--- src/rtl/pe_xnor_responder_pkg.sv ---
// Shared definitions for the PE datapath and its controller: FSM states,
// default widths and the saturating accumulator add.
package pe_pkg;

  localparam int WORD_W_DEF = 32;
  localparam int ACC_W_DEF  = 16;

  typedef enum logic [2:0] {
    ST_IDLE    = 3'd0,
    ST_WAITMEM = 3'd1,
    ST_PCNT1   = 3'd2,
    ST_PCNT2   = 3'd3,
    ST_HOLD    = 3'd4
  } pe_state_e;

  // Symmetric saturation to +/-(2^(w-1)-1); operands are sign-extended w-bit values (w <= 31)
  function automatic logic signed [31:0] sat_add(input logic signed [31:0] x,
                                                 input logic signed [31:0] y,
                                                 input int unsigned        w);
    logic signed [31:0] s;
    logic signed [31:0] lim;
    s   = x + y;
    lim = (32'sd1 <<< (w - 32'd1)) - 32'sd1;
    if (s > lim) begin
      return lim;
    end else if (s < -lim) begin
      return -lim;
    end else begin
      return s;
    end
  endfunction

endpackage

--- src/rtl/pe_xnor_responder_if.sv ---
// Command/done handshake and memory port between the PE controller and the
// XNOR responder.
interface pe_xnor_responder_if import pe_pkg::*; #(
  parameter int WORD_W = WORD_W_DEF,
  parameter int ACC_W  = ACC_W_DEF,
  parameter int ADDR_W = 8
) ();

  logic                     isRead;
  logic                     isCount;
  logic                     continuePcnt;
  logic                     addPcnts;
  logic                     continueAcc;
  logic                     binarizeStart;
  logic                     finish;
  logic signed [ACC_W-1:0]  threshold;
  logic                     mem_req;
  logic [ADDR_W-1:0]        mem_addr;
  logic                     mem_valid;
  logic [WORD_W-1:0]        mem_w;
  logic [WORD_W-1:0]        mem_a;
  logic                     readyToPick;
  logic                     readDone;
  logic                     pcntDone;
  logic                     accDone;
  logic                     finishAll;
  logic                     out_bit;
  logic                     out_valid;
  logic                     cmd_err;

  modport slave (
    input  isRead, isCount, continuePcnt, addPcnts, continueAcc, binarizeStart, finish,
    input  threshold, mem_valid, mem_w, mem_a,
    output mem_req, mem_addr, readyToPick, readDone, pcntDone, accDone,
    output finishAll, out_bit, out_valid, cmd_err
  );

  modport master (
    output isRead, isCount, continuePcnt, addPcnts, continueAcc, binarizeStart, finish,
    output threshold, mem_valid, mem_w, mem_a,
    input  mem_req, mem_addr, readyToPick, readDone, pcntDone, accDone,
    input  finishAll, out_bit, out_valid, cmd_err
  );

endinterface

--- src/rtl/pe_xnor_responder_popcount2.sv ---
// Two-stage XNOR popcount: stage 1 counts each half word, stage 2 adds the halves.
module pe_popcount2 #(
  parameter int WORD_W = 32
) (
  input  logic                         clk,
  input  logic                         rst_n,
  input  logic                         load1_i,
  input  logic                         load2_i,
  input  logic [WORD_W-1:0]            w_i,
  input  logic [WORD_W-1:0]            a_i,
  output logic [$clog2(WORD_W+1)-1:0]  pcnt_o
);

  localparam int HALF = WORD_W / 2;
  localparam int HC_W = $clog2(HALF + 1);
  localparam int PC_W = $clog2(WORD_W + 1);

  logic [WORD_W-1:0] xn_s;
  logic [HC_W-1:0]   lo_q;
  logic [HC_W-1:0]   hi_q;
  logic [PC_W-1:0]   pcnt_q;

  function automatic logic [HC_W-1:0] count_ones(input logic [HALF-1:0] v);
    logic [HC_W-1:0] n;
    n = {HC_W{1'b0}};
    for (int i = 0; i < HALF; i++) begin
      n = n + HC_W'(v[i]);
    end
    return n;
  endfunction

  assign xn_s   = ~(w_i ^ a_i);
  assign pcnt_o = pcnt_q;

  // Half-word counts on load1, their sum on load2; results hold until reloaded
  always_ff @(posedge clk or negedge rst_n) begin
    if (!rst_n) begin
      lo_q   <= {HC_W{1'b0}};
      hi_q   <= {HC_W{1'b0}};
      pcnt_q <= {PC_W{1'b0}};
    end else begin
      if (load1_i) begin
        lo_q <= count_ones(xn_s[HALF-1:0]);
        hi_q <= count_ones(xn_s[WORD_W-1:HALF]);
      end
      if (load2_i) begin
        pcnt_q <= PC_W'(lo_q) + PC_W'(hi_q);
      end
    end
  end

endmodule

--- src/rtl/pe_xnor_responder.sv ---
// Binary-neuron datapath responder: fetches word pairs, XNOR-popcounts them,
// accumulates the +/-1 dot product and binarizes against a threshold.
module pe_xnor_responder import pe_pkg::*; #(
  parameter int WORD_W      = WORD_W_DEF,
  parameter int NUM_WORDS   = 8,
  parameter int NUM_NEURONS = 4,
  parameter int ACC_W       = ACC_W_DEF,
  parameter int ADDR_W      = 8
) (
  input  logic               clk,
  input  logic               rst,
  pe_xnor_responder_if.slave bus
);

  localparam int WI_W = (NUM_WORDS > 1) ? $clog2(NUM_WORDS) : 1;
  localparam int NI_W = (NUM_NEURONS > 1) ? $clog2(NUM_NEURONS) : 1;
  localparam int PC_W = $clog2(WORD_W + 1);

  pe_state_e               state_q, state_d;
  logic [WI_W-1:0]         word_idx_q, word_idx_d;
  logic [NI_W-1:0]         neuron_idx_q, neuron_idx_d;
  logic signed [ACC_W-1:0] acc_q, acc_d;
  logic [WORD_W-1:0]       w_q, w_d, a_q, a_d;
  logic                    held_q, held_d, pvalid_q, pvalid_d;
  logic                    fin_q, fin_d, err_q, err_d, out_bit_q, out_bit_d;
  logic                    mem_req_q, mem_req_d, rdy_q, rdy_d;
  logic [ADDR_W-1:0]       mem_addr_q, mem_addr_d;
  logic                    read_done_q, read_done_d, pcnt_done_q, pcnt_done_d;
  logic                    acc_done_q, acc_done_d, out_valid_q, out_valid_d;

  logic                    ld1_s, ld2_s, any_cmd_s, ge_s, word_last_s, neuron_last_s;
  logic [PC_W-1:0]         pcnt_s;
  logic signed [31:0]      term_s, acc_next_s;
  logic [ADDR_W-1:0]       addr_s;
  logic                    unused_is_count_s;

  pe_popcount2 #(.WORD_W(WORD_W)) u_popcount (
    .clk     (clk),
    .rst_n   (rst),
    .load1_i (ld1_s),
    .load2_i (ld2_s),
    .w_i     (w_q),
    .a_i     (a_q),
    .pcnt_o  (pcnt_s)
  );

  assign unused_is_count_s = bus.isCount;
  assign any_cmd_s     = bus.isRead | bus.continuePcnt | bus.addPcnts | bus.binarizeStart | bus.finish;
  assign term_s        = 2 * $signed(32'(pcnt_s)) - WORD_W;
  assign acc_next_s    = bus.continueAcc ? sat_add(32'(acc_q), term_s, ACC_W)
                                         : sat_add(32'sd0, term_s, ACC_W);
  assign ge_s          = $signed(acc_q) >= $signed(bus.threshold);
  assign word_last_s   = (word_idx_q == WI_W'(NUM_WORDS - 1));
  assign neuron_last_s = (neuron_idx_q == NI_W'(NUM_NEURONS - 1));
  assign addr_s        = ADDR_W'(neuron_idx_q) * ADDR_W'(NUM_WORDS) + ADDR_W'(word_idx_q);

  // Command decode and next-state; only one command is honoured per cycle
  always_comb begin
    state_d      = state_q;
    word_idx_d   = word_idx_q;
    neuron_idx_d = neuron_idx_q;
    acc_d        = acc_q;
    w_d          = w_q;
    a_d          = a_q;
    held_d       = held_q;
    pvalid_d     = pvalid_q;
    fin_d        = fin_q;
    err_d        = err_q;
    out_bit_d    = out_bit_q;
    mem_addr_d   = mem_addr_q;
    mem_req_d    = 1'b0;
    read_done_d  = 1'b0;
    pcnt_done_d  = 1'b0;
    acc_done_d   = 1'b0;
    out_valid_d  = 1'b0;
    ld1_s        = 1'b0;
    ld2_s        = 1'b0;
    case (state_q)
      ST_IDLE, ST_HOLD: begin
        if (bus.finish) begin
          word_idx_d   = {WI_W{1'b0}};
          neuron_idx_d = {NI_W{1'b0}};
          acc_d        = {ACC_W{1'b0}};
          fin_d        = 1'b0;
          err_d        = 1'b0;
          held_d       = 1'b0;
          pvalid_d     = 1'b0;
          state_d      = ST_IDLE;
        end else if (bus.binarizeStart) begin
          out_bit_d   = ge_s;
          out_valid_d = 1'b1;
          acc_d       = {ACC_W{1'b0}};
          if (neuron_last_s) begin
            neuron_idx_d = {NI_W{1'b0}};
            fin_d        = 1'b1;
          end else begin
            neuron_idx_d = neuron_idx_q + NI_W'(1);
          end
        end else if (bus.addPcnts) begin
          if (pvalid_q) begin
            acc_d    = ACC_W'(acc_next_s);
            held_d   = 1'b0;
            pvalid_d = 1'b0;
            state_d  = ST_IDLE;
            if (word_last_s) begin
              word_idx_d = {WI_W{1'b0}};
              acc_done_d = 1'b1;
            end else begin
              word_idx_d = word_idx_q + WI_W'(1);
            end
          end else begin
            err_d = 1'b1;
          end
        end else if (bus.continuePcnt) begin
          if (held_q) begin
            ld1_s    = 1'b1;
            pvalid_d = 1'b0;
            state_d  = ST_PCNT1;
          end else begin
            err_d = 1'b1;
          end
        end else if (bus.isRead) begin
          mem_req_d  = 1'b1;
          mem_addr_d = addr_s;
          state_d    = ST_WAITMEM;
        end else begin
          state_d = state_q;
        end
      end
      ST_WAITMEM: begin
        if (any_cmd_s) begin
          err_d = 1'b1;
        end else begin
          err_d = err_q;
        end
        if (bus.mem_valid) begin
          w_d         = bus.mem_w;
          a_d         = bus.mem_a;
          held_d      = 1'b1;
          pvalid_d    = 1'b0;
          read_done_d = 1'b1;
          state_d     = ST_HOLD;
        end else begin
          state_d = ST_WAITMEM;
        end
      end
      ST_PCNT1: begin
        if (any_cmd_s) begin
          err_d = 1'b1;
        end else begin
          err_d = err_q;
        end
        ld2_s       = 1'b1;
        pvalid_d    = 1'b1;
        pcnt_done_d = 1'b1;
        state_d     = ST_PCNT2;
      end
      ST_PCNT2: begin
        if (any_cmd_s) begin
          err_d = 1'b1;
        end else begin
          err_d = err_q;
        end
        state_d = ST_HOLD;
      end
      default: begin
        state_d = ST_IDLE;
      end
    endcase
    rdy_d = (state_d == ST_IDLE) && !held_d;
  end

  // State and registered outputs
  always_ff @(posedge clk or negedge rst) begin
    if (!rst) begin
      state_q      <= ST_IDLE;
      word_idx_q   <= {WI_W{1'b0}};
      neuron_idx_q <= {NI_W{1'b0}};
      acc_q        <= {ACC_W{1'b0}};
      w_q          <= {WORD_W{1'b0}};
      a_q          <= {WORD_W{1'b0}};
      held_q       <= 1'b0;
      pvalid_q     <= 1'b0;
      fin_q        <= 1'b0;
      err_q        <= 1'b0;
      out_bit_q    <= 1'b0;
      mem_req_q    <= 1'b0;
      mem_addr_q   <= {ADDR_W{1'b0}};
      rdy_q        <= 1'b1;
      read_done_q  <= 1'b0;
      pcnt_done_q  <= 1'b0;
      acc_done_q   <= 1'b0;
      out_valid_q  <= 1'b0;
    end else begin
      state_q      <= state_d;
      word_idx_q   <= word_idx_d;
      neuron_idx_q <= neuron_idx_d;
      acc_q        <= acc_d;
      w_q          <= w_d;
      a_q          <= a_d;
      held_q       <= held_d;
      pvalid_q     <= pvalid_d;
      fin_q        <= fin_d;
      err_q        <= err_d;
      out_bit_q    <= out_bit_d;
      mem_req_q    <= mem_req_d;
      mem_addr_q   <= mem_addr_d;
      rdy_q        <= rdy_d;
      read_done_q  <= read_done_d;
      pcnt_done_q  <= pcnt_done_d;
      acc_done_q   <= acc_done_d;
      out_valid_q  <= out_valid_d;
    end
  end

  assign bus.mem_req     = mem_req_q;
  assign bus.mem_addr    = mem_addr_q;
  assign bus.readyToPick = rdy_q;
  assign bus.readDone    = read_done_q;
  assign bus.pcntDone    = pcnt_done_q;
  assign bus.accDone     = acc_done_q;
  assign bus.finishAll   = fin_q;
  assign bus.out_bit     = out_bit_q;
  assign bus.out_valid   = out_valid_q;
  assign bus.cmd_err     = err_q;

endmodule
--- src/flat_wrapper.sv ---
// flat-port wrapper written by rule: the top's interface ports become plain ports
module pe_xnor_responder_flat import pe_pkg::*;
#(
  parameter int WORD_W      = WORD_W_DEF,
  parameter int NUM_WORDS   = 8,
  parameter int NUM_NEURONS = 4,
  parameter int ACC_W       = ACC_W_DEF,
  parameter int ADDR_W      = 8
)
  (clk, rst, bus_isRead, bus_isCount, bus_continuePcnt, bus_addPcnts, bus_continueAcc, bus_binarizeStart, bus_finish, bus_threshold, bus_mem_valid, bus_mem_w, bus_mem_a, bus_mem_req, bus_mem_addr, bus_readyToPick, bus_readDone, bus_pcntDone, bus_accDone, bus_finishAll, bus_out_bit, bus_out_valid, bus_cmd_err);
  pe_xnor_responder_if #(.WORD_W(WORD_W), .ACC_W(ACC_W), .ADDR_W(ADDR_W)) bus_i ();
  input  logic clk;
  input  logic rst;
  input wire logic [$bits(bus_i.isRead)-1:0] bus_isRead;
  input wire logic [$bits(bus_i.isCount)-1:0] bus_isCount;
  input wire logic [$bits(bus_i.continuePcnt)-1:0] bus_continuePcnt;
  input wire logic [$bits(bus_i.addPcnts)-1:0] bus_addPcnts;
  input wire logic [$bits(bus_i.continueAcc)-1:0] bus_continueAcc;
  input wire logic [$bits(bus_i.binarizeStart)-1:0] bus_binarizeStart;
  input wire logic [$bits(bus_i.finish)-1:0] bus_finish;
  input wire logic [$bits(bus_i.threshold)-1:0] bus_threshold;
  input wire logic [$bits(bus_i.mem_valid)-1:0] bus_mem_valid;
  input wire logic [$bits(bus_i.mem_w)-1:0] bus_mem_w;
  input wire logic [$bits(bus_i.mem_a)-1:0] bus_mem_a;
  output wire logic [$bits(bus_i.mem_req)-1:0] bus_mem_req;
  output wire logic [$bits(bus_i.mem_addr)-1:0] bus_mem_addr;
  output wire logic [$bits(bus_i.readyToPick)-1:0] bus_readyToPick;
  output wire logic [$bits(bus_i.readDone)-1:0] bus_readDone;
  output wire logic [$bits(bus_i.pcntDone)-1:0] bus_pcntDone;
  output wire logic [$bits(bus_i.accDone)-1:0] bus_accDone;
  output wire logic [$bits(bus_i.finishAll)-1:0] bus_finishAll;
  output wire logic [$bits(bus_i.out_bit)-1:0] bus_out_bit;
  output wire logic [$bits(bus_i.out_valid)-1:0] bus_out_valid;
  output wire logic [$bits(bus_i.cmd_err)-1:0] bus_cmd_err;
  assign bus_i.isRead = bus_isRead;
  assign bus_i.isCount = bus_isCount;
  assign bus_i.continuePcnt = bus_continuePcnt;
  assign bus_i.addPcnts = bus_addPcnts;
  assign bus_i.continueAcc = bus_continueAcc;
  assign bus_i.binarizeStart = bus_binarizeStart;
  assign bus_i.finish = bus_finish;
  assign bus_i.threshold = bus_threshold;
  assign bus_i.mem_valid = bus_mem_valid;
  assign bus_i.mem_w = bus_mem_w;
  assign bus_i.mem_a = bus_mem_a;
  assign bus_mem_req = bus_i.mem_req;
  assign bus_mem_addr = bus_i.mem_addr;
  assign bus_readyToPick = bus_i.readyToPick;
  assign bus_readDone = bus_i.readDone;
  assign bus_pcntDone = bus_i.pcntDone;
  assign bus_accDone = bus_i.accDone;
  assign bus_finishAll = bus_i.finishAll;
  assign bus_out_bit = bus_i.out_bit;
  assign bus_out_valid = bus_i.out_valid;
  assign bus_cmd_err = bus_i.cmd_err;
  pe_xnor_responder #(.WORD_W(WORD_W), .NUM_WORDS(NUM_WORDS), .NUM_NEURONS(NUM_NEURONS), .ACC_W(ACC_W), .ADDR_W(ADDR_W)) u_core (.clk(clk), .rst(rst), .bus(bus_i));
endmodule
--- config.mk ---
export PLATFORM = ihp-sg13g2
export DESIGN_NAME = pe_xnor_responder_flat
export DESIGN_NICKNAME = d
export VERILOG_FILES = /design/src/rtl/pe_xnor_responder_pkg.sv /design/src/rtl/pe_xnor_responder_if.sv /design/src/rtl/pe_xnor_responder_popcount2.sv /design/src/rtl/pe_xnor_responder.sv /design/src/flat_wrapper.sv
export SDC_FILE = /design/constraint.sdc
export NUM_CORES = 1
export LEC_CHECK = 0
export ABC_AREA = 0
export BUFFER_PORTS_ARGS = -buffer_cell sg13g2_buf_2
export CAP_MARGIN = 20
export CELL_PAD_IN_SITES_DETAIL_PLACEMENT = 1
export CELL_PAD_IN_SITES_GLOBAL_PLACEMENT = 1
export CORE_ASPECT_RATIO = 0.6
export CORE_MARGIN = 22
export CORE_UTILIZATION = 46
export CTS_BUF_LIST = sg13g2_buf_16
export CTS_CLUSTER_DIAMETER = 100
export DETAILED_ROUTE_END_ITERATION = 16
export PLACE_DENSITY_LB_ADDON = 0.15
export SYNTH_ARGS = -nofsm -noshare
export SYNTH_HDL_FRONTEND = slang
export SYNTH_HIERARCHICAL = 1
export SYNTH_SLANG_ARGS = --single-unit
export TNS_END_PERCENT = 100
--- constraint.sdc ---
create_clock -name clk -period 5.05 [get_ports clk]
set_input_delay 0 -clock clk [delete_from_list [all_inputs] [get_ports clk]]
set_output_delay 0 -clock clk [all_outputs]
set_load 0.02 [all_outputs]
# Yosys cells after proc, flatten, opt, wreduce, memory -nomap -nowiden
# Cells that the tools add are included.
[totals]
register_bits = 123
out_inout_bits = 17
[op_classes]
add_sub_neg = 36
magnitude_cmp = 5
n_eq_ne = 14
muxes = 74
bitwise = 10
reduce_logical = 23
[op_table]
columns = ["cell", "count"]
rows = [
  ["$mux 16", 9],
  ["$add 5x1->5", 22],
  ["$mux 1", 45],
  ["$mux 3", 13],
  ["$not 32->32", 1],
  ["$xor 32x32->32", 1],
  ["$add 16x8->17", 1],
  ["$gt 17x16->1 const B", 1],
  ["$lt 17x16->1 const B", 1],
  ["$ge 16x16->1", 1],
  ["$gt 8x16->1 const B", 1],
  ["$lt 8x16->1 const B", 1],
  ["$ne 4x4->1 const B", 3],
  ["$pmux 3 s4", 1],
  ["$reduce_and 6->1", 2],
  ["$add 4x1->5", 2],
  ["$reduce_bool 2->1", 5],
  ["$reduce_and 3->1", 3],
  ["$reduce_bool 3->1", 3],
  ["$add 3x1->4", 2],
  ["$sub 7x6->8 const B", 1],
  ["$add 2x1->3", 2],
  ["$add 5x3->6", 1],
  ["$add 5x5->6", 1],
  ["24 further kinds", 39],
]

# Logic depth before layout (Yosys ltp)
# Gate-level depths: netlist of the first run.
[depth]
word_depth = 17
ltp_mapped = 13
depth_no_buf = 11

# By module
# The synthesis of the first run kept the hierarchy.
[by_module_without_submodules]
columns = ["module", "n_inst", "cells_each", "area_per_inst_um2", "seq_area_each_um2"]
rows = [
  ["pe_xnor_responder", 1, 589, 10329.1, 5094.8],
  ["pe_popcount2", 1, 274, 3706.7, 783.8],
]

# Worst setup path after synthesis of the first run
# OpenSTA, ideal clock, no wires.
[synth_timing]
path_kind = "flip-flop to flip-flop"
from = "register u_core.w_q[9]"
to = "register u_core.u_popcount.lo_q[3]"
arrival_time_ns = 1.865
path_slack_ns = 3.058
path_stages_with_launch = 12
path_buffers = 0
synth_period_minus_slack_ns = 1.992
path_cell_list = "dfrbpq_1 > xnor2_1 > xnor2_1 > xor2_1 > xnor2_1 > mux2_1 > or4_1 > xor2_1 > a221oi_1 > and2_2 > and4_1 > nor4_2"
[synth_between]
elab_chain_len = 9
[synth_lines]
columns = ["item", "line", "text"]
rows = [
  ["from (decl)", "pe_xnor_responder.sv:23", "logic [WORD_W-1:0] w_q, w_d, a_q, a_d;"],
  ["from (signal assigned)", "pe_xnor_responder.sv:180", "w_q <= {WORD_W{1'b0}};"],
  ["from (signal assigned)", "pe_xnor_responder.sv:199", "w_q <= w_d;"],
  ["$xor 32x32->32", "pe_xnor_responder_popcount2.sv:32", "assign xn_s = ~(w_i ^ a_i);"],
  ["$not 32->32", "pe_xnor_responder_popcount2.sv:32", ""],
  ["$add 5x1->5 (7 in series)", "pe_xnor_responder_popcount2.sv:27", "n = n + HC_W'(v[i]);"],
  ["to (signal assigned)", "pe_xnor_responder_popcount2.sv:38", "lo_q <= {HC_W{1'b0}};"],
  ["to (signal assigned)", "pe_xnor_responder_popcount2.sv:43", "lo_q <= count_ones(xn_s[HALF-1:0]);"],
  ["to (decl)", "pe_xnor_responder_popcount2.sv:19", "logic [HC_W-1:0] lo_q;"],
]
# Every way passes these cells.
# A chain may end at the register's enable or synchronous reset.

# Worst setup path after layout of the first run
[layout_timing]
from = "register u_core.acc_q[1]"
to = "register u_core.acc_q[7]"
[layout_between]
elab_chain_len = 9
[layout_lines]
columns = ["item", "line", "text"]
rows = [
  ["from (decl)", "pe_xnor_responder.sv:22", "logic signed [ACC_W-1:0] acc_q, acc_d;"],
  ["from (signal assigned)", "pe_xnor_responder.sv:179", "acc_q <= {ACC_W{1'b0}};"],
  ["$add 16x8->17 (*)", "pe_xnor_responder_pkg.sv:22", "s = x + y;"],
  ["$lt 17x16->1", "pe_xnor_responder_pkg.sv:26", "end else if (s < -lim) begin"],
  ["$mux 16", "pe_xnor_responder_pkg.sv:26", ""],
  ["$mux 16 (*)", "pe_xnor_responder_pkg.sv:24", "if (s > lim) begin"],
  ["$mux 16 (*)", "pe_xnor_responder.sv:50", "assign acc_next_s = bus.continueAcc ? sat_add(32'(acc_q), term_s, ACC_W)"],
  ["$mux 16 (*)", "pe_xnor_responder.sv:100", "if (pvalid_q) begin"],
  ["$mux 16 (*)", "pe_xnor_responder.sv:99", "end else if (bus.addPcnts) begin"],
  ["$mux 16 (*)", "pe_xnor_responder.sv:89", "end else if (bus.binarizeStart) begin"],
  ["$mux 16 (*)", "pe_xnor_responder.sv:80", "if (bus.finish) begin"],
]
# Mark *: on every way between the ends. The rest lies on a longest branch, timed or not. The select of a mux whose other input is x is not followed.

==> metrics.cfg, run 1 <==
[worst_setup_path]
path_cells = a21o_1 > a221oi_1 > nor2_1 > a221oi_1 > nand3_1 > nand2_1 > nor3_1 > a21oi_1 > nand3_1
reg2reg_setup_slack_ps = 2360
path_class = reg -> reg
path_max_fanout = 8
setup.worst_path.end_class = flop
cp.arrival_ps = 2840
crit_path_top_delay_cell = a221oi_1
path_buf_inv = 0
max_stage_delay_ps = 470
worst-endpoint-required_ps = 5190
start_kind = flop
crit_family = compound AO/OA/AOI/OAI gates

[sta]
hold_violations = 0
skew_ps = 8.527
slew_violations = 0
min_period_ps = 2694
worst_slew_pin_slew_ps = 652.0
drv_fanout = 1
setup_violations = 0
hold_slack_ps = 41.61
max_freq_mhz = 371.2
rsz0062_at_grt = false
fin_crit_sh_pct = 53.34
slew_headroom_pct = 74.00
fin_ws_ps = 2356
finalSetupTns_ps = 0

[run_status]
status = complete, but fails checks
violations = fanout limit

[place]
dpl_worst_slack_ps = 2459
globalplace.congestion = 0.4967
hpwlAfterDp_mm = 25.20
place_inst = 967
portBuffers = 102

[yosys]
synthCells = 863
synth.largest_area_cell = dfrbpq_1
syn_area_per_cell_um2 = 16.26
ys.warnings.count = 5
synth_area_leaders = dfrbpq_1, mux2_1, xnor2_1
netlist_area_um2 = 14040
synth_top_area_share_pct = 41.88
ys_seq_area_share_pct = 41.88
ys_ff_latch = 120
ys_types = 41

[die]
die_h_um = 179.3
pin_count = 107
die_w_um = 269.5
rows = 35
die-area_um2 = 48320
core-area_um2 = 29780
initial_core_util_pct = 47.13
tap_cells = 0

[clock_tree]
htreeDepth = 5
cts-root-buf = buf_16
clkSlewWorstSetupHoldPaths_ps = 20
cts.sinks = 120
clkLatencyLatePin_ps = 280
clk_path_buf_depth = 3
cts_resized = 0
cts_tree = done
cts_buffers = 49

[routing]
vias = 7360
drtIter0Drc = 410
remaining_drc_errors = 0
antenna_left = 0
routed_wl_mm = 36.80
post_drt_wl_per_cell_um = 33.73
viasPerCell = 6.746
firstDrtPassIters = 4

[layout]
antenna_cells = 0
drive_gt1_share_pct = 15.31
fin_cells = 1091
area_growth_pct = 29.77
nets = 1175

[grt]
grt_max_degree = 17
overflow = 0
grt_first_pass_wirelength_mm = 56.63
grt.total_usage_pct = 10.19
grt_pass1_vias = 7770
antenna_found_initial = 0

[worst_hold_path]
hp-class = in -> reg

[job]
maxCapViolCount = 0

-- logic make-up (layout without fill, tap and decap cells) --
group	Yosys count	in the layout	synth area share, %
AND/OR/NAND/NOR	290	290	18.60
buffers and inverters	89	315	5.003
XOR/XNOR	107	107	11.07
other	1	3	0.05171
multiplexers	84	84	10.87
AO/OA/AOI/OAI	172	172	12.52
flip-flops	120	120	41.88
-- registers in the layout, indices dropped and copies added, names as in the netlist, 2 cells and up --
name	cells
u_core/a_q	32
u_core/bus.mem_addr	5
u_core/neuron_idx_q	2
u_core/word_idx_q	3
u_core/u_popcount/hi_q	5
u_core/acc_q	16
u_core/u_popcount/lo_q	5
u_core/w_q	32
u_core/state_q	3
u_core/u_popcount/pcnt_o	6
-- area by class of cell --
| class | instances | area (um2) |
|---|---|---|
| fillers | 1859 | 11570 |
| tie cells | 3 | 21.77 |
| clock buffers | 49 | 2223 |
| multi-input cells | 653 | 7448 |
| repair buffers | 222 | 2404 |
| flip-flops and latches | 120 | 5879 |
| clock inverters | 8 | 43.55 |
| inverters | 36 | 196.0 |
-- worst paths after layout --
kind | from | cells after the start | endpoint
setup / recovery | u_core/acc_q[1]$_DFFE_PN0P_ | 9 | u_core/acc_q[7]$_DFFE_PN0P_
hold reg to reg | u_core/bus.finishAll$_DFFE_PN0P_ | 2 | u_core/bus.finishAll$_DFFE_PN0P_
max in group asynchronous | rst | 5 | u_core/w_q[14]$_DFFE_PN0P_
hold / removal | bus_continuePcnt | 3 | u_core/bus.cmd_err$_DFFE_PN0P_
setup reg to reg | u_core/acc_q[1]$_DFFE_PN0P_ | 9 | u_core/acc_q[7]$_DFFE_PN0P_
min in group asynchronous | rst | 2 | u_core/state_q[0]$_DFF_PN0_
-- repair_timing --
item | in CTS | in global routing
endpoints found under the hold margin | 67 | 0
hold buffers | 67 | 0
setup buffers | 0 | 0
-- worst reg2reg max path: stages, from the launching register on --
cell      delay, ps
dfrbpq_1        240
a21o_1          180
a221oi_1        470
nor2_1          210
a221oi_1        440
nand3_1         420
nand2_1         280
nor3_1           90
a21oi_1         100
nand3_1         120
-- layer usage --
layer / track usage, % / wire length, um
Metal5: 0.1281 / 151
Metal2: 26.95 / 20050
Metal4: 0.8343 / 1715
Metal3: 14.52 / 14890
-- stage by stage --
| stage | cell area, um2 | util (%) |
|---|---|---|
| after floorplan | 14050 | - |
| after global placement | 14850 | 49.88 |
| after detailed placement | 14850 | 49.88 |
| after CTS | 18210 | 61.16 |
| after global routing | 18210 | 61.16 |
| final | 18210 | 61.16 |
-- layout by cell type, fill, tap and decap left out, drive strengths merged, types with 15 or more instances in the layout --
cell / netlist / final
dfrbpq: 120 / 120
xnor2: 74 / 74
a21o: 21 / 21
nor3: 32 / 32
mux2: 84 / 84
and2: 15 / 15
a221oi: 18 / 18
inv: 36 / 44
nand3: 27 / 27
nor2: 65 / 65
buf: 53 / 204
nand2: 67 / 67
a21oi: 56 / 56
o21ai: 68 / 68
xor2: 33 / 33
dlygate4sd3: 0 / 67
nor4: 17 / 17
-- synthesized netlist by cell type, drive strengths merged --
master,instances
a21o,21
a21oi,56
a221oi,18
a22oi,9
and2,15
and3,2
and4,4
buf,53
dfrbpq,120
inv,36
mux2,84
nand2,67
nand2b,13
nand3,27
nand3b,5
nand4,13
nor2,65
nor2b,11
nor3,32
nor4,17
o21ai,68
or2,10
or3,5
or4,4
tielo,1
xnor2,74
xor2,33
Power of run 1 is not shown: default switching activity piles up to over one toggle a cycle in this logic, so the estimate is an artifact.
==> run 2, diff against run 1 <==
--- a/config.mk
+++ b/config.mk
@@ -5,7 +5,7 @@
 export SDC_FILE = /design/constraint.sdc
 export NUM_CORES = 1
 export LEC_CHECK = 0
-export ABC_AREA = 0
+export ABC_AREA = 1
 export BUFFER_PORTS_ARGS = -buffer_cell sg13g2_buf_2
 export CAP_MARGIN = 20
 export CELL_PAD_IN_SITES_DETAIL_PLACEMENT = 1
==> constraint.sdc (replaced) <==
create_clock -name clk -period 2.5 [get_ports clk]
set_input_delay 0 -clock clk [delete_from_list [all_inputs] [get_ports clk]]
set_output_delay 0 -clock clk [all_outputs]
set_load 0.02 [all_outputs]
==> run 2 against run 1 <==
The flow still finishes with violations (fanout limit). Core utilization up 1.9 points. Register-to-register slack worse by 2200 ps. Area after synthesis down 7.2%. Clock-buffer cell count is the same. Via count is 12% lower. Die area fell by 5.8%. Hold slack worse by 11 ps. Critical path depth is 12 higher. Global-route usage down 1.0 points. Sequential share of layout area increased by 1.2 points. Critical path type unchanged.
==> metrics.cfg, run 2 <==
[run_status]
status = complete, but fails checks
violations = fanout limit

[sta]
fin_crit_sh_pct = 94.46
drv_fanout = 1
min_period_ps = 2361
hold_slack_ps = 30.56
setup_violations = 0
rsz0062_at_grt = true
slew_headroom_pct = 77.59
fin_ws_ps = 138.5
slew_violations = 0
hold_violations = 0
skew_ps = 13.24
max_freq_mhz = 423.5
worst_slew_pin_slew_ps = 561.8

[grt]
grt_pass1_vias = 7027
grt_first_pass_wirelength_mm = 48.95
busiest_layer = Metal2
metal3_usage_pct = 14.20
antenna_found_initial = 0
use_metal4_pct = 0
grt.total_usage_pct = 9.180
metal2_usage_pct = 23.56
overflow = 0
grt_max_degree = 17

[layout]
fill_cells = 1747
multiInputGateArea_um2 = 6341
seqCellArea_um2 = 5882
largest_registers = u_core/a_q: 32 flops, u_core/w_q: 32 flops, u_core/acc_q: 16 flops
area_growth_pct = 34.94
final_cell_mix = nand2_1, inv_1, dfrbpq_1
final_cell_area_um2 = 17570
final_common_cell = nand2_1
drive_gt1_share_pct = 19.60
nets = 1196
antenna_cells = 0
fin_cells = 1112

[place]
globalplace.congestion = 0.5087
hpwlAfterDp_mm = 20.24
portBuffers = 102
dpl_worst_slack_ps = 289.0
post_dp_cell_area_um2 = 14110
place_inst = 979

[worst_setup_path]
cp.arrival_ps = 2500
worst-endpoint-required_ps = 2640
max_stage_delay_ps = 200
crit_path_top_delay_cell = dfrbpq_1
path_class = reg -> reg
crit_path_frequent_cell = nand2_1
start_kind = flop
reg2reg_setup_slack_ps = 140
setup.worst_path.end_class = flop
path_cells = xnor2_1 > xor2_1 > inv_1 > nand3_1 > nand2_1 > nand2_1 > nand2_2 > nand2_1 > nand2_1 > nand2b_1 > nand3_1 > nand2_1 > nand2_1 > nand2_1 > nor2_1 > a21oi_2 > nor2b_2 > nor2b_2 > nor3_2 > nor2b_2 > a21oi_1
path_max_fanout = 4

[yosys]
synth_area_leaders = dfrbpq_1, mux2_1, nand2_1
synth.largest_area_cell = dfrbpq_1
ys.flop_type = dfrbpq_1
netlist_area_um2 = 13020
ys_types = 31
ys.warnings.count = 5
synthCells = 854
ys_seq_area_share_pct = 45.14
syn_area_per_cell_um2 = 15.25
synth_top_area_share_pct = 45.14
ys_ff_latch = 120
synth.most_common_cell = nand2_1
synth_commonest_cells = nand2_1, dfrbpq_1, inv_1, mux2_1, xnor2_1

[routing]
remaining_drc_errors = 0
post_drt_wl_per_cell_um = 28.19
routed_wl_mm = 31.35
vias = 6446
drtIter0Drc = 246
firstDrtPassIters = 4
antenna_left = 0
viasPerCell = 5.797

[die]
rows = 34
initial_core_util_pct = 46.71
die_w_um = 261.2
tap_cells = 0
die-area_um2 = 45540
pin_count = 107
core-area_um2 = 27880
die_h_um = 174.3

[clock_tree]
cts_tree = done
clk_path_buf_depth = 3
cts.sinks = 120
cts_buffers = 49
htreeDepth = 5
cts-root-buf = buf_16
clkLatencyLatePin_ps = 290
clkSlewWorstSetupHoldPaths_ps = 20

[worst_hold_path]
hp-class = in -> reg

[job]
maxCapViolCount = 0

## run 2: changes by cell type after synthesis, sizes merged, moves of 15 or more
cell	change
a221oi	-18
nor3	-24
nand2	+113
buf	-29
mux2	-19
inv	+78
nor4	-15
a21o	-17
o21ai	-37
## run 2: path summary, 6_finish.rpt
check	to	cells past startpoint	startpoint
max	u_core/u_popcount/lo_q[4]$_DFFE_PN0P_	21	u_core/w_q[1]$_DFFE_PN0P_
min	u_core/bus.out_bit$_DFFE_PN0P_	4	bus_threshold[15]
max reg2reg	u_core/u_popcount/lo_q[4]$_DFFE_PN0P_	21	u_core/w_q[1]$_DFFE_PN0P_
min reg2reg	u_core/pvalid_q$_DFFE_PN0P_	2	u_core/pvalid_q$_DFFE_PN0P_
max in group asynchronous	u_core/a_q[12]$_DFFE_PN0P_	5	rst
min in group asynchronous	u_core/w_q[22]$_DFFE_PN0P_	2	rst
## run 2: cells by family (layout without fill, tap and decap cells)
family / count (synthesis) / in the layout / synth area share [%]
and+or+nand+nor: 332 / 332 / 21.26
DFF: 120 / 120 / 45.14
AOI/OAI and AO/OA: 106 / 106 / 7.895
xor gates and xnor gates: 92 / 92 / 10.25
other: 1 / 3 / 0.05573
muxes: 65 / 65 / 9.056
buffers and inverters: 138 / 394 / 6.339
## run 2: what timing repair did
action,in CTS,in global routing
setup buffers,0,8
hold buffers,68,0
endpoints found under the setup margin,0,14
endpoints found under the hold margin,69,0
resized for setup,0,7
## run 2: through the flow
step / setup TNS, ps / util (%)
global placement: 0 / 50.59
detailed placement: 0 / 50.59
floorplan: 0 / -
finish: 0 / 63.03
global route: -72.16 / 63.03
CTS: 0 / 62.70
## run 2: area by class of cell
type	instances	area share, %
multi-input cells	595	36.08
flip-flops and latches	120	33.47
inverters	114	3.541
clock inverters	8	0.2478
repair buffers	223	13.89
tie cells	3	0.1239
clock buffers	49	12.65
## run 2: worst max-delay path, delay by kind of cell, from the launching register on
family	cells	cell delay [ps]
buffers and inverters	1	110
DFF	1	200
xor gates and xnor gates	2	330
AOI/OAI and AO/OA	2	160
and+or+nand+nor	16	1430
## run 2: metal layers
layer / part of all wire [%] / vias to the layer above / wire [um]
Metal1: - / 3335 / -
Metal2: 57 / 3049 / 17750
Metal3: 42 / 62 / 13290
Metal4: 1.0 / 0 / 312
Metal5: 0 / - / 0
Power of run 2 is left out for the same reason.
==> run 3, diff against run 2 <==
--- a/config.mk
+++ b/config.mk
@@ -16,6 +16,7 @@
 export CTS_BUF_LIST = sg13g2_buf_16
 export CTS_CLUSTER_DIAMETER = 100
 export DETAILED_ROUTE_END_ITERATION = 16
+export MAX_ROUTING_LAYER = Metal4
 export PLACE_DENSITY_LB_ADDON = 0.15
 export SYNTH_ARGS = -nofsm -noshare
 export SYNTH_HDL_FRONTEND = slang
==> run 3 against run 2 <==
Register-to-register slack improved by 50 ps. Hold slack about the same. Critical endpoint unchanged. Via count is 0.62% lower. Critical path type unchanged. Clock skew about the same. Flip-flop and latch count is the same. Die area stayed put. Routed wire length hardly changed. Non-clock buffer count grew 1. First-iteration DRC count up 8.1%. The run still ends with fanout limit unresolved. Fmax grew 2.3%. Critical path depth stayed put. Cell area barely moved.
==> metrics.cfg, run 3 (synthesis gave the netlist of run 2 again) <==
[run_status]
status = complete, but fails checks
violations = fanout limit

[layout]
largest_registers = u_core/a_q: 32 flops, u_core/w_q: 32 flops, u_core/acc_q: 16 flops
final_cell_mix = nand2_1, inv_1, dfrbpq_1
antenna_cells = 0
drive_gt1_share_pct = 19.68
multiInputGateArea_um2 = 6341
seqCellArea_um2 = 5882
fill_cells = 1748
final_common_cell = nand2_1
final_cell_area_um2 = 17580
nets = 1197
fin_cells = 1113
area_growth_pct = 35.01

[grt]
grt.total_usage_pct = 12.74
grt_max_degree = 17
antenna_found_initial = 0
overflow = 0
grt_pass1_vias = 7077
grt_first_pass_wirelength_mm = 49.18

[worst_setup_path]
start_kind = flop
path_max_fanout = 4
cp.arrival_ps = 2450
path_class = reg -> reg
setup.worst_path.end_class = flop
worst-endpoint-required_ps = 2640

[clock_tree]
cts_buffers = 49
cts-root-buf = buf_16
clk_path_buf_depth = 3
cts.sinks = 120
clkSlewWorstSetupHoldPaths_ps = 20
htreeDepth = 5
cts_tree = done
clkLatencyLatePin_ps = 290

[die]
die-area_um2 = 45540
die_w_um = 261.2
rows = 34
die_h_um = 174.3
initial_core_util_pct = 46.71
pin_count = 107
tap_cells = 0
core-area_um2 = 27880

[sta]
drv_fanout = 1
fin_crit_sh_pct = 92.36
skew_ps = 13.67
max_freq_mhz = 433.1
hold_slack_ps = 30.12
slew_violations = 0
worst_slew_pin_slew_ps = 584.2
min_period_ps = 2309
rsz0062_at_grt = true
hold_violations = 0
slew_headroom_pct = 76.70
setup_violations = 0

[place]
place_inst = 979
portBuffers = 102
globalplace.congestion = 0.6295
post_dp_cell_area_um2 = 14110
hpwlAfterDp_mm = 20.24

[routing]
viasPerCell = 5.756
firstDrtPassIters = 4
remaining_drc_errors = 0
drtIter0Drc = 266
vias = 6406
post_drt_wl_per_cell_um = 28.15
antenna_left = 0
routed_wl_mm = 31.34

[job]
maxCapViolCount = 0

[worst_hold_path]
hp-class = in -> reg

==> run 3: cell types whose count changed in the layout (fill, tap and decap cells not counted), sizes merged <==
cell	change
buf	+1
==> run 3: what timing repair did <==
item	CTS	global route
hold buffers	68	0
hold endpoints to repair	69	0
setup endpoints to repair	0	14
setup buffers	0	9
resized for setup	0	8
==> run 3: per-stage QoR <==
stage	util [%]	setup WS [ps]	setup TNS, ps
2_1_floorplan	-	693.0	0
3_3_place_gp	50.59	303.5	0
3_5_place_dp	50.59	289.0	0
4_1_cts	62.70	270.4	0
5_1_grt	63.06	-22.19	-57.70
6_report	63.06	191.0	0
==> run 3: worst max-delay path, cell delays in order (launching register included) <==
cell and delay (ps):
dfrbpq_1 240, xnor2_1 140, xor2_1 210, buf_1 110, nand2_1 100, nand2_1 70
nand2_1 100, nand2_2 60, nand2_1 80, nand2_1 50, nand2b_1 80, nand3_1 110
nand2_1 100, nand2_1 50, nand2_1 70, nor2_1 130, a21oi_2 70, nor2b_2 80
nor2b_2 70, nor3_2 90, nor2b_2 60, a21oi_1 80
==> run 3: cell type report <==
cell class                      count  share of cell area [%]
Sequential cell                   120                   33.45
Timing Repair Buffer              224                   13.92
Clock buffer                       49                   12.64
Multi-Input combinational cell    595                   36.06
Clock inverter                      8                  0.2477
Tie cell                            3                  0.1238
Inverter                          114                   3.550
==> run 3: path summary, 6_finish.rpt <==
check                                                         to  cells after the start                   startpoint  slack (ps)
setup / recovery           u_core/u_popcount/lo_q[4]$_DFFE_PN0P_                     21    u_core/w_q[0]$_DFFE_PN0P_         190
hold / removal                    u_core/bus.out_bit$_DFFE_PN0P_                      4            bus_threshold[15]          30
setup reg to reg           u_core/u_popcount/lo_q[4]$_DFFE_PN0P_                     21    u_core/w_q[0]$_DFFE_PN0P_         190
hold reg to reg                      u_core/pvalid_q$_DFFE_PN0P_                      2  u_core/pvalid_q$_DFFE_PN0P_         300
max in group asynchronous             u_core/a_q[12]$_DFFE_PN0P_                      5                          rst        1460
min in group asynchronous             u_core/w_q[22]$_DFFE_PN0P_                      2                          rst         360
==> run 3: routing by layer <==
metal / wire (um) / GRT usage, % / vias to the layer above / part of all wire, %
Metal5: 0 / - / - / 0
Metal4: 317 / 0 / 0 / 1.0
Metal3: 13290 / 14.19 / 68 / 42
Metal1: - / - / 3329 / -
Metal2: 17730 / 23.61 / 3009 / 57
Power of run 3 is left out for the same reason.
